--- config.mk ---
export PLATFORM = asap7
export DESIGN_NAME = jk_latch_writer
export DESIGN_NICKNAME = d
export VERILOG_FILES = /design/src/rtl/jk_latch_writer.sv
export SDC_FILE = /design/constraint.sdc
export NUM_CORES = 1
export LEC_CHECK = 0
export ABC_AREA = 1
export BUFFER_PORTS_ARGS = -buffer_cell BUFx3_ASAP7_75t_R
export CORE_MARGIN = 1.5
export CORE_UTILIZATION = 40
export CORNER = BC
export CTS_BUF_LIST = BUFx2_ASAP7_75t_R
export CTS_CLUSTER_DIAMETER = 5
export DETAILED_ROUTE_END_ITERATION = 8
export PLACE_DENSITY = 0.74
export SYNTH_ARGS = -nofsm -noshare
export SYNTH_HDL_FRONTEND = slang
export SYNTH_SLANG_ARGS = --single-unit
--- constraint.sdc ---
# times in ps, capacitances in fF
create_clock -name clk -period 150 [get_ports clk]
set_input_delay 15 -clock clk [delete_from_list [all_inputs] [get_ports clk]]
set_output_delay 15 -clock clk [all_outputs]
set_load 5 [all_outputs]
--- src/rtl/jk_latch_writer.sv ---
// Write-side controller for a bank of level-sensitive JK latches: computes J/K
// excitation from readback, strobes the enable, verifies and retries on mismatch.
module jk_latch_writer #(
    parameter int WIDTH      = 8,
    parameter int STROBE_CYC = 2,
    parameter int MAX_RETRY  = 2
) (
    input  logic             clk,
    input  logic             rst_n,
    input  logic             req_valid,
    input  logic [WIDTH-1:0] req_data,
    output logic             req_ready,
    input  logic [WIDTH-1:0] q,
    output logic [WIDTH-1:0] j,
    output logic [WIDTH-1:0] k,
    output logic             en,
    output logic             done,
    output logic             err
);

    localparam logic [2:0] S_IDLE   = 3'd0;
    localparam logic [2:0] S_SETUP  = 3'd1;
    localparam logic [2:0] S_STROBE = 3'd2;
    localparam logic [2:0] S_HOLD   = 3'd3;
    localparam logic [2:0] S_CHECK  = 3'd4;

    localparam int         CW        = (STROBE_CYC > 1) ? $clog2(STROBE_CYC) : 1;
    localparam logic [CW-1:0] STROBE_LOAD = CW'(STROBE_CYC - 1);
    localparam logic [2:0] RETRY_MAX = 3'(MAX_RETRY);

    logic [2:0]       state, next_state;
    logic [WIDTH-1:0] target;
    logic [CW-1:0]    strobe_cnt;
    logic [2:0]       retry_cnt;
    logic             match;

    assign match = (q == target);

    // NOTE: every branch falls back to the default assigned first, so no latch is inferred.
    always_comb begin
        next_state = state;
        case (state)
            S_IDLE:   if (req_valid) next_state = S_SETUP;
            S_SETUP:  next_state = S_STROBE;
            S_STROBE: if (strobe_cnt == '0) next_state = S_HOLD;
            S_HOLD:   next_state = S_CHECK;
            S_CHECK: begin
                if (match)                      next_state = S_IDLE;
                else if (retry_cnt < RETRY_MAX) next_state = S_SETUP;
                else                            next_state = S_IDLE;
            end
            default:  next_state = S_IDLE;
        endcase
    end

    // NOTE: state and outputs use non-blocking assignments so every register sees pre-edge values.
    always_ff @(posedge clk or negedge rst_n) begin
        if (!rst_n) begin
            state      <= S_IDLE;
            target     <= '0;
            strobe_cnt <= '0;
            retry_cnt  <= '0;
            j          <= '0;
            k          <= '0;
            en         <= 1'b0;
            done       <= 1'b0;
            err        <= 1'b0;
            req_ready  <= 1'b1;
        end else begin
            state     <= next_state;
            done      <= 1'b0;
            err       <= 1'b0;
            req_ready <= (next_state == S_IDLE);
            en        <= (next_state == S_STROBE);
            case (state)
                S_IDLE: begin
                    if (req_valid) begin
                        target    <= req_data;
                        retry_cnt <= '0;
                    end
                end
                S_SETUP: begin
                    // J and K are disjoint by construction: a bit is set or cleared, never toggled.
                    j          <= target & ~q;
                    k          <= ~target & q;
                    strobe_cnt <= STROBE_LOAD;
                end
                S_STROBE: begin
                    if (strobe_cnt != '0) strobe_cnt <= strobe_cnt - 1'b1;
                end
                S_HOLD: begin
                    j <= '0;
                    k <= '0;
                end
                S_CHECK: begin
                    if (match)                      done      <= 1'b1;
                    else if (retry_cnt < RETRY_MAX) retry_cnt <= retry_cnt + 3'd1;
                    else                            err       <= 1'b1;
                end
                default: ;
            endcase
        end
    end

endmodule

---- Yosys cells after proc, flatten, opt, wreduce, memory -nomap -nowiden ----
Index checks and enable logic that the tools add are counted.
storage, ports and cells
  register bits after elaboration ......... 35
  input port bits ......................... 19
  output and inout port bits .............. 20
  logic and storage cells ................. 51
cells by class
  add/subtract/negate cells ............... 2
  magnitude comparators ................... 1
  eq/ne operators ......................... 9
  multiplexer cells ....................... 18
  bitwise operators ....................... 4
  reductions and logical operators ........ 7
operators with widths
  kind                   number
  $pmux W8 S2            2
  $and A8 B8 Y8          2
  $not A8 Y8             2
  $mux W3                5
  $pmux W3 S5            1
  $eq A3 B2 Y1 const B   3
  $eq A8 B8 Y1           1
  $mux W1                8
  $logic_not A3 Y1       2
  $ne A2 B2 Y1 const B   3
  $pmux W3 S2            1
  $reduce_bool A2 Y1     3
  $reduce_and A4 Y1      1
  $add A3 B1 Y3 const B  1
  $eq A3 B1 Y1 const B   1
  $eq A3 B3 Y1 const B   1
  $lt A3 B2 Y1 const B   1
  $pmux W1 S2            1
  $reduce_and A2 Y1      1
  $sub A1 B1 Y1 const B  1

---- Depth between registers and ports, before layout ----
Gate-level depths: netlist (run 1).
  depth after elaboration ................. 5
  depth in mapped cells ................... 7
  gate-level depth less buffers ........... 7

---- Worst setup path after synthesis (run 1) ----
No wires, ideal clock.
  path kind ............................... register -> register
  from .................................... register target[4]
  to ...................................... register retry_cnt[0]
  setup time .............................. 15.0 ps
  arrival ................................. 149.6 ps
  data required time ...................... 135.0 ps
  path slack .............................. -14.6 ps
  cell stages (with the launch flop) ...... 8
  path buffers ............................ 0
  clock period less this slack ............ 164.6 ps
  cell sequence ........................... DFFASRHQNx1 > XNOR2x1 > NOR2x1 > NAND2x2 > NOR2x2 > AOI21x1 > NAND2x1 > NAND2x1
between the ends
  cells in the longest elaborated chain, start to end .. 3
ends and longest elaborated chain
  element                      line  source
  start: declaration           32    logic [WIDTH-1:0] target;
  start signal: assignment     78    target <= req_data;
  $eq A8 B8 Y1                 37    assign match = (q == target);
  $ne A2 B2 Y1 (no line)       -
  $reduce_and A4 Y1 (no line)  -
  end signal: assignment       97    else if (retry_cnt < RETRY_MAX) retry_cnt <= retry_cnt + 3'd1;
  end: declaration             34    logic [2:0] retry_cnt;
Every way passes these cells.
A chain may end at the register's enable or synchronous reset.

---- Final worst setup path (run 1) ----
  from .................................... register state[2]
  to ...................................... register retry_cnt[1]
between the ends
  cells in the longest elaborated chain, start to end .. 3
  elaborated cells between the ends (all ways) .. 8
  classes of those cells .................. eq/ne: 4; mux: 1; reduce/logical: 3
ends and longest elaborated chain
  element                                                              line  source
  start: declaration                                                   31    logic [2:0] state, next_state;
  start signal: assignment                                             70    state <= next_state;
  $eq A3 B3 Y1 / $logic_not A3 Y1 (equally long branches)              75    case (state)
  $ne A2 B2 Y1 (no line) / $reduce_bool A2 Y1 (equally long branches)  -
  $reduce_and A4 Y1 (no line)                                          -
Several ways; a longest one is shown, not always the timed one.

==> results.md, run 1 <==
- Status: finished, violations left
- Failing checks: negative setup slack
- HP Class: input port to register
- Minimum clock period after layout: 158.4 ps
- Layout cell share with drive strength beyond 1: 0.3873
- Die Ht: 11.14 microns
- Startpoint types: register
- Skew-Pair Late Insertion Delay: roughly 38 ps
- CTS tree: built
- Drt drc: 0
- First-pass GRT wire length: 897 microns
- Syn-to-layout area delta: 44.61%
- Top Ports: 39
- Worst Path Required: 173 ps
- Final instance area: 38.33 sq um
- WL/cell: ~1.5 microns
- Starting Density: 0.4179
- Clock slew at reported path FFs: 24 ps
- Final ANT Viol Nets: 0
- Max Clock Skew: 4.131 ps
- Highest-delay cell along the critical path: DFFASRHQNx1
- Gr ovfl total: 0
- Final Power: slightly above 2 mW
- Buf+Inv Stages, Crit Path: 1
- Die Wd: 11.14 microns
- Cell area power density: 53610 nW/um^2
- GPL Wtd Cong: 0.5474
- Cells after synthesis: 182
- RSZ-0062 raised after global routing: true
- N_diodes: 0
- Area of the core: between 60 and 70 sq um
- Yosys warns: 1
- First-pass iteration count of the detailed router: 2
- # clock sinks: 35
- Final Hold Viols: 0
- DP Area: 34.60 sq um
- Seq/Total Area, Yosys: 0.5006
- Final WS setup: -8.446 ps
- Max-cap violations: 0
- Total wire length: ~570 microns
- Most numerous cell in the Yosys netlist: INVx1
- Top FF cell, synth: DFFASRHQNx1
- Dpl hpwl: 411.8 microns
- Avg Cell Area, Syn: about 0.15 sq um
- Worst-path maximum fanout: 5
- Vias: 2068
- Slowest stage delay, CP: 56 ps
- Crit path DAT: around 180 ps
- Largest net degree at the start of global routing: 22
- Post-synthesis async set-or-reset flop share: 1.000
- Standard-cell rows: 29
- Slew @ Worst Pin: 68.41 ps
- IO Port Bufs: 38
- Slew Limit Fails: 0
- Final cell count without fillers: 373
- All-Layer GR Usage: 0.05631
- Crit share post-route: 1.056
- Critical-path cell list: INVx2, AND3x4, AOI21x1, AOI21x1, NAND2x1, NAND2x1
- TritonCTS buffer count: 5
- Critical path type: register to register
- Synth cell types: 23
- Top delay family on crit path: flip-flops
- Vias in the first global route: 1928
- Top cells by count, synth: 44 x INVx1, 35 x DFFASRHQNx1, 21 x NAND2x1
- H-Tree Level Count: 2
- Nets: 333
- Fmax: 6311 MHz
- Min Hold Slack: 6.056 ps
- Leakage: approximately 19 nW
- Drt via density: between 5 and 6
- Die area: 124.1 sq um
- CTS root buffer: BUFx2
- Placed instance count: 329
- Initial DRC Count: 43
- Final setup fails: 17
- #FFs+latches synth: 35
- CP endpoint kind: register
- Relative slew slack: 0.7862
- Top cell type's share of synthesized area: 0.5006
- Cell taking the most area after synthesis: DFFASRHQNx1
- Setup TNS: -68.84 ps
- Post-Syn Area: 26.51 sq um
- Top cells by area, synth: DFFASRHQNx1 50%, INVx1 7.3%, AO32x1 7.0%, NAND2x1 6.9%, XNOR2x1 5.3%
- VDD IR max: roughly 9700 uV
- CTS max path bufs: 2
[power breakdown]
group	internal (mW)	switching [mW]
Sequential	0.525	0.0871
Combinational	0.601	0.667
Clock	0.0639	0.111
[flip-flops by register name (all words and copies together), names as in the netlist]
register	flops
err	1
k	8
j	8
retry_cnt	3
target	8
state	3
strobe_cnt	1
req_ready	1
en	1
done	1
[cell families (layout without fill, tap and decap cells)]
family,count (synthesis),count (layout),share of synthesized area
AND/OR/NAND/NOR,55,55,0.2068
buffers and inverters,48,147,0.08691
flip-flops,35,35,0.5006
AO/OA/AOI/OAI,34,34,0.1452
XOR/XNOR,9,9,0.05886
other,1,35,0.001650
[worst paths after layout]
check,depth (start not counted),slack (ps),startpoint,to
max,6,-8,state[2],retry_cnt[1]
min,3,6,q[6],k[6]
max reg2reg,6,-8,state[2],retry_cnt[1]
min reg2reg,1,38,strobe_cnt,strobe_cnt
max in group asynchronous,4,91,rst_n,req_ready
min in group asynchronous,4,9,rst_n,k[7]
[layout make-up]
cell class	instances	area (sq um)
tie	35	1.531
timing repair buffer	95	8.296
clock inverter	1	0.05832
fill	318	25.09
tap	58	1.691
inverter	44	1.997
multi-input combinational	98	10.98
sequential	35	13.27
clock buffer	7	0.5103
[metal layers]
layer | part of all wire | global-route usage | up-vias | wire length [microns]
M2 | 0.36 | 0.1230 | 1119 | 204
M3 | 0.50 | 0.1120 | 128 | 282
M4 | 0.10 | 0.01721 | 25 | 59
M6 | 0 | 0 | 0 | 0
M5 | 0.035 | 0.02180 | 0 | 20
M7 | 0 | 0 | - | 0
M1 | - | - | 796 | -
[per-stage QoR]
stage | utilization | setup slack [ps]
2_1_floorplan | - | -10.65
3_3_place_gp | 0.5455 | 0.2886
3_5_place_dp | 0.5455 | -1.767
4_1_cts | 0.5890 | -7.183
5_1_grt | 0.6044 | -13.83
6_report | 0.6044 | -8.446
[cells in the final DEF (no fill, tap or decap), types with 2 or more instances in the layout]
cell type	n
BUFx3	61
INVx1	40
DFFASRHQNx1	35
TIEHIx1	35
BUFx2	34
NAND2x1	21
AO32x1	16
NOR2x1	13
AO21x1	11
XNOR2x1	8
BUFx6f	6
AND2x2	5
INVx2	4
NOR2x2	4
NOR3x1	3
AND3x1	2
NAND2x2	2
AOI221x1	2
AND4x1	2
AOI21x1	2
OAI21x1	2
[worst min-delay path, cell delays in order]
cell and delay, ps:
BUFx2 11, BUFx3 14, AO32x1 18
[timing repair]
item                       in CTS  in global routing
cloned                          1                  3
gates resized for setup         4                 15
setup endpoints to repair      29                 28
hold buffers                   27                  0
hold endpoints to repair       39                  0
pin swaps                       3                  3
setup buffers                   1                  4
Power figures use the tool's default switching activity.
==> run 2, diff against run 1 <==
Settings changed: ABC_AREA 1 to not set, PLACE_DENSITY 0.74 to 0.75, REMOVE_ABC_BUFFERS set to 1.
Clock period 150 ps to 140 ps, I/O delays scaled along.
==> run 2 against run 1 <==
Compared with the run above: the run still ends with negative setup slack unresolved; core utilization rose by 3.2 points; register-to-register slack worse by 31 ps; clock-buffer cell count shrank 1; setup slack lost 31 ps; clock power rose by 8%; maximum frequency fell by 12%; critical path type unchanged; total power increased by 7.7%; largest cell class unchanged; die area fell by 4.9%; first-iteration DRC count decreased by 23%.
==> results.md, run 2 <==
- Slew @ Worst Pin: 84.37 ps (+15.96 ps)
- Avg Cell Area, Syn: 0.1546 sq um (+6.1%)
- Core Util, Final: 0.6362 (+0.03184)
- Synth cell types: 28 (+22%)
- Cell taking the most area after synthesis: DFFASRHQNx1
- Minimum clock period after layout: 179.2 ps (+20.71 ps)
- All-Layer GR Usage: 0.06296 (+0.006658)
- TritonCTS buffer count: 5 (unchanged)
- Max-cap violations: 0 (unchanged)
- Cells after synthesis: 160 (-12%)
- Fmax: 5582 MHz (-12%)
- Clock slew at reported path FFs: 24 ps (about the same)
- Seq/Total Area, Yosys: 0.5366 (+0.03601)
- Fillers: 311 (-2.2%)
- Final WS setup: -39.16 ps (-30.71 ps)
- Min Hold Slack: 0.7909 ps (-5.265 ps)
- Reg-to-Reg Start: target[7]
- Drt via density: 5.885 (+6.1%)
- N_diodes: 0 (unchanged)
- IO Port Bufs: 38 (unchanged)
- GPL Wtd Cong: 0.5008 (-8.5%)
- Most common cell after layout, fill and taps aside: BUFx3
- Dpl hpwl: 410.6 microns (-0.29%)
- Final ANT Viol Nets: 0 (unchanged)
- Die area: 118.0 sq um (-4.9%)
- Gr ovfl total: 0 (unchanged)
- RSZ-0062 raised after global routing: true
- Most frequent cells in the layout: 68 x BUFx3, 35 x DFFASRHQNx1, 35 x TIEHIx1, 32 x BUFx2, 22 x INVx1
- Vias: 2101 (+1.6%)
- Area of the core: 59.19 sq um (-6.7%)
- Syn-to-layout area delta: 52.30%
- Top flop regs: j: 8 flops, k: 8 flops, target: 8 flops
- Most numerous cell in the Yosys netlist: DFFASRHQNx1
- Nets: 319 (-4.2%)
- Final instance area: 37.66 sq um (-1.7%)
- Final cell count without fillers: 357 (-4.3%)
- Max Clock Skew: 3.566 ps (-0.5655 ps)
- H-Tree Level Count: 2 (unchanged)
- CTS max path bufs: 2 (unchanged)
- Standard-cell rows: 28 (-3.4%)
- Skew-Pair Late Insertion Delay: 39 ps (about the same)
- Crit path DAT: 204 ps (+23 ps)
- Status: finished, violations left
- Die Ht: 10.86 microns (-2.5%)
- Top cells by count, synth: 35 x DFFASRHQNx1, 24 x INVx1, 18 x AO21x1
- Top cell type's share of synthesized area: 0.5366 (+0.03601)
- Leakage: 19.71 nW (+2.3%)
- Post-Syn Area: 24.73 sq um (-6.7%)
- Reg-to-Reg End: state[0]
- Initial DRC Count: 33 (-23%)
- First-pass iteration count of the detailed router: 2 (unchanged)
- Cell area power density: 58790 nW/um^2 (+9.7%)
- Die Wd: 10.86 microns (-2.5%)
- CTS root buffer: BUFx2
- DP Area: 33.52 sq um (-3.1%)
- Top cells by area, synth: DFFASRHQNx1 54%, AO21x1 6.4%, INVx1 4.2%, NOR2x1 4.2%, OAI21x1 4.2%
- Total wire length: 586 microns (+3.5%)
- Relative slew slack: 0.7363 (-0.04986)
- First-pass GRT wire length: 974 microns (+8.6%)
- #FFs+latches synth: 35 (unchanged)
- Register-to-register setup slack: -39 ps (-31 ps)
- Critical path type: register to register
- CP endpoint: state[0]
- M2 Wirelength: 212 microns (+3.9%)
- Failing checks: negative setup slack
- Drt drc: 0 (unchanged)
- Final setup fails: 32 (+15)
- # clock sinks: 35 (unchanged)
- CP endpoint kind: register
- DR WL M4: 55 microns (-6.8%)
- Top Ports: 39 (unchanged)
- FF-to-FF path depth: 5 (-1)
- Largest net degree at the start of global routing: 27 (+23%)
- Crit share post-route: 1.280 (+0.2234)
- Post-synthesis async set-or-reset flop share: 1.000 (unchanged)
- WL M3: 288 microns (+2.1%)
- Final Hold Viols: 0 (unchanged)
- VDD IR max: 11230 uV (+15%)
- CTS tree: built
- Top FF cell, synth: DFFASRHQNx1
- Worst Path Required: 165 ps (-8 ps)
- Slew Limit Fails: 0 (unchanged)
- Worst-path maximum fanout: 3 (-2)
- Vias in the first global route: 2018 (+4.7%)
- Startpoint types: register
- Layout cell share with drive strength beyond 1: 0.4585 (+0.07117)
- WL/cell: 1.641 microns (+8.2%)
- Placed instance count: 312 (-5.2%)
- Worst setup startpoint: target[7]
- HP Class: input port to register
- Starting Density: 0.4177 (about the same)
- Yosys warns: 1 (unchanged)
## run 2: cell types whose count changed in the layout (fill, tap and decap cells not counted), moves of 7 or more
cell,delta
INVx1,-18
OAI21x1,+7
AO32x1,-16
NAND2x1,-13
OR4x1,+8
AO21x1,+7
BUFx3,+7
XNOR2x1,-8
## run 2: how the worst min path moves through the flow
| stage | from | end | slack (ps) | cells after the start |
|---|---|---|---|---|
| finish | q[1] | k[1] | 0.8 | 3 |
| floorplan | rst_n | req_ready | -12 | 0 |
| global placement | rst_n | j[4] | 21 | 1 |
| CTS | q[1] | k[1] | 0.3 | 3 |
| detailed placement | rst_n | j[4] | 21 | 1 |
| global route | q[1] | k[1] | 0.4 | 3 |
## run 2: kinds of logic (layout without fill, tap and decap cells)
family | after synthesis | after routing | share of synthesized area
AOI/OAI and AO/OA | 36 | 36 | 0.1551
xor gates and xnor gates | 5 | 5 | 0.03243
buffers and inverters | 30 | 136 | 0.06073
DFF | 35 | 35 | 0.5366
other | 1 | 35 | 0.001769
and+or+nand+nor | 53 | 54 | 0.2134
## run 2: power by group
group	internal (mW)	switching, mW
Clock	0.0620	0.127
Sequential	0.535	0.117
Combinational	0.714	0.659
Total	1.31	0.903
## run 2: final cells by class
type                    instances  area [sq um]  share of cell area
well taps                      56         1.633             0.04336
flip-flops and latches         35         13.27              0.3523
clock buffers                   6        0.4374             0.01161
tie cells                      35         1.531             0.04065
inverters                      24         1.079             0.02865
repair buffers                104         9.244              0.2455
clock inverters                 2        0.1166            0.003097
multi-input cells              95         10.35              0.2749
## run 2: what timing repair did
item / 4_1_cts / 5_1_grt
gates resized for setup: 17 / 2
cloned: 2 / 0
setup endpoints to repair: 32 / 32
hold buffers: 26 / 0
pin swaps: 28 / 8
setup buffers: 7 / 2
endpoints found under the hold margin: 46 / 0
## run 2: routing by layer
layer / GRT usage / part of all wire / vias to the layer above
M1: - / - / 785
M2: 0.1308 / 0.36 / 1139
M3: 0.1280 / 0.49 / 144
M4: 0.01961 / 0.094 / 33
M5: 0.02815 / 0.051 / 0
M6: 0 / 0 / 0
M7: 0 / 0 / -
## run 2: worst max-delay path, stage by stage (launching register included)
cell and delay [ps]:
DFFASRHQNx1 48, XOR2x2 24, OA211x2 26, AND5x2 23, OR4x2 33, NAND2x1 12
## run 2: per-stage QoR
step                TNS (ps)  total power, mW  setup slack, ps
floorplan              -1146            1.396           -59.72
global placement      -360.2            1.837           -35.55
detailed placement    -387.1            1.848           -37.61
CTS                   -360.2            2.195           -40.27
global route          -551.0            2.286           -42.31
finish                -446.9            2.214           -39.16
==> run 3, diff against run 2 <==
Settings changed: ABC_AREA set to 1, PLACE_DENSITY 0.75 to 0.74.
==> run 3 against run 2 <==
Compared with the run above: the flow still finishes with violations (negative setup slack); cell count rose by 6.7%; hold slack improved by 3.2 ps; sequential power barely moved; clock-buffer cell count did not move; setup slack improved by 23 ps; routed wire length rose by 0.34%; largest power group unchanged.
==> results.md, run 3 (synthesis gave the netlist of run 1 again) <==
- Critical path type: register to register
- Highest-delay cell along the critical path: DFFASRHQNx1
- All-Layer GR Usage: 0.06135 (-0.001610)
- Final Power: 2.278 mW (+2.9%)
- Minimum clock period after layout: 156.2 ps (-22.97 ps)
- Worst Path Required: 165 ps (about the same)
- Fmax: 6403 MHz (+15%)
- Max Clock Skew: 3.310 ps (-0.2556 ps)
- Register-to-register setup slack: -16 ps (+23 ps)
- Crit share post-route: 1.116 (-0.1641)
- Die area: 124.1 sq um (+5.2%)
- Min-Delay Startpoint: q[3]
- Standard-cell rows: 29 (+3.6%)
- IO Port Bufs: 38 (unchanged)
- H-Tree Level Count: 2 (unchanged)
- Vias: 2095 (-0.29%)
- Reg-to-Reg End: retry_cnt[0]
- Nets: 341 (+6.9%)
- WL/cell: 1.543 microns (-6.0%)
- Leakage: 20.41 nW (+3.6%)
- Buf+Inv Stages, Crit Path: 0 (unchanged)
- Top Ports: 39 (unchanged)
- Crit path DAT: 181 ps (-23 ps)
- Final ANT Viol Nets: 0 (unchanged)
- Worst-path maximum fanout: 3 (unchanged)
- Initial DRC Count: 60 (+82%)
- Pre-CTS worst setup slack: -12.69 ps (+24.93 ps)
- Drt via density: 5.499 (-6.6%)
- Drt drc: 0 (unchanged)
- GPL Wtd Cong: 0.4955 (-1.1%)
- Clock slew at reported path FFs: 24 ps (about the same)
- Die Ht: 11.14 microns (+2.6%)
- CTS max path bufs: 2 (unchanged)
- Top delay family on crit path: simple AND/OR/NAND/NOR gates
- Top flop regs: j: 8 flops, k: 8 flops, target: 8 flops
- Min Hold Slack: 3.957 ps (+3.167 ps)
- Total wire length: 588 microns (+0.34%)
- Core Util, Final: 0.6207 (-0.01552)
- Relative slew slack: 0.7296 (-0.006785)
- # clock sinks: 35 (unchanged)
- Final Hold Viols: 0 (unchanged)
- First-pass GRT wire length: 963 microns (-1.1%)
- Most frequent cells in the layout: 64 x BUFx3, 36 x INVx1, 35 x BUFx2, 35 x DFFASRHQNx1, 35 x TIEHIx1
- Die Wd: 11.14 microns (+2.6%)
- Failing checks: negative setup slack
- Fillers: 358 (+15%)
- Reg-to-Reg Start: target[5]
- Final WS setup: -16.19 ps (+22.97 ps)
- Slew @ Worst Pin: 86.54 ps (+2.171 ps)
- Vias in the first global route: 2067 (+2.4%)
- FF-to-FF path depth: 7 (+2)
- CTS root buffer: BUFx2
- Skew-Pair Late Insertion Delay: 38 ps (about the same)
- N_diodes: 0 (unchanged)
- HP Class: input port to register
- CP dominant cell by count: NAND2x1
- VDD IR max: 11200 uV (-0.20%)
- Status: finished, violations left
- WHS Path Cells: 3 (unchanged)
- Starting Density: 0.4179 (about the same)
- Max-cap violations: 0 (unchanged)
- Startpoint types: register
- Cell area power density: 57870 nW/um^2 (-1.6%)
- Syn-to-layout area delta: 48.52%
- Area of the core: 63.42 sq um (+7.1%)
- CTS tree: built
- Layout cell share with drive strength beyond 1: 0.4180 (-0.04052)
- Dpl hpwl: 408.2 microns (-0.58%)
- Most common cell after layout, fill and taps aside: BUFx3
- Largest net degree at the start of global routing: 27 (unchanged)
- Gr ovfl total: 0 (unchanged)
- RSZ-0062 raised after global routing: true
- Min-Delay Endpoint: k[3]
- Slowest stage delay, CP: 49 ps (+2 ps)
- Critical-path cell list: XNOR2x1, NOR2x1, NAND2x2, NOR2x2, AOI21x1, NAND2x1, NAND2x1
- Final setup fails: 23 (-28%)
- First-pass iteration count of the detailed router: 2 (unchanged)
- TritonCTS buffer count: 5 (unchanged)
- CP endpoint kind: register
- Slew Limit Fails: 0 (unchanged)
[run 3: cell count changes in the layout (fill, tap and decap cells not counted), sizes merged, moves of 3 or more]
cell   delta
INV      +20
AO32     +16
NAND2    +14
OR4       -9
XNOR2     +8
AND4      -7
AO21      -7
OAI21     -7
NOR2      +5
XOR2      -4
NOR3      +3
OA211     -3
[run 3: final cells by class]
class	instances	area (sq um)	share of cell area
Sequential cell	35	13.27	0.3370
Timing Repair Buffer	103	9.171	0.2330
Inverter	44	2.056	0.05222
Multi-Input combinational cell	98	11.10	0.2819
Clock buffer	6	0.4374	0.01111
Tap cell	58	1.691	0.04296
Tie cell	35	1.531	0.03889
Clock inverter	2	0.1166	0.002963
[run 3: routing by layer]
metal,part of all wire,wire length [microns],track usage
M7,0,0,0
M6,0,0,0
M4,0.095,56,0.02695
M5,0.029,17,0.01878
M2,0.37,218,0.1275
M3,0.50,295,0.1252
[run 3: power by group]
part / switching [mW] / internal, mW
Sequential: 0.0894 / 0.562
Clock: 0.126 / 0.0619
Combinational: 0.738 / 0.700
[run 3: stage by stage]
stage / cell area, sq um / TNS (ps) / cells
2_1_floorplan: 27.61 / -469.1 / 212
6_report: 39.37 / -271.1 / 381
5_1_grt: 39.37 / -373.0 / 381
3_5_place_dp: 35.02 / -222.8 / 334
3_3_place_gp: 35.02 / -173.3 / 334
4_1_cts: 39.09 / -226.2 / 381
[run 3: worst reg2reg max path, delay by kind of cell (launching register included)]
family | cells | stage delay, ps
simple gates | 5 | 58
flops | 1 | 49
xor+xnor | 1 | 19
compound gates | 1 | 16
[run 3: worst max path at each step]
stage | startpoint | endpoint | slack [ps] | depth (start not counted)
2_1_floorplan | state[0] | retry_cnt[0] | -63 | 5
3_3_place_gp | target[5] | retry_cnt[1] | -11 | 7
3_5_place_dp | target[5] | retry_cnt[0] | -13 | 7
4_1_cts | target[5] | retry_cnt[1] | -16 | 7
5_1_grt | target[5] | retry_cnt[0] | -22 | 7
6_report | target[5] | retry_cnt[0] | -16 | 7
[run 3: what timing repair did]
| action | 4_1_cts | 5_1_grt |
|---|---|---|
| pin swaps | 10 | 21 |
| cloned | 3 | 0 |
| hold buffers | 29 | 0 |
| setup buffers | 7 | 0 |
| hold endpoints to repair | 46 | 0 |
| setup endpoints to repair | 31 | 32 |
| resized for setup | 19 | 10 |
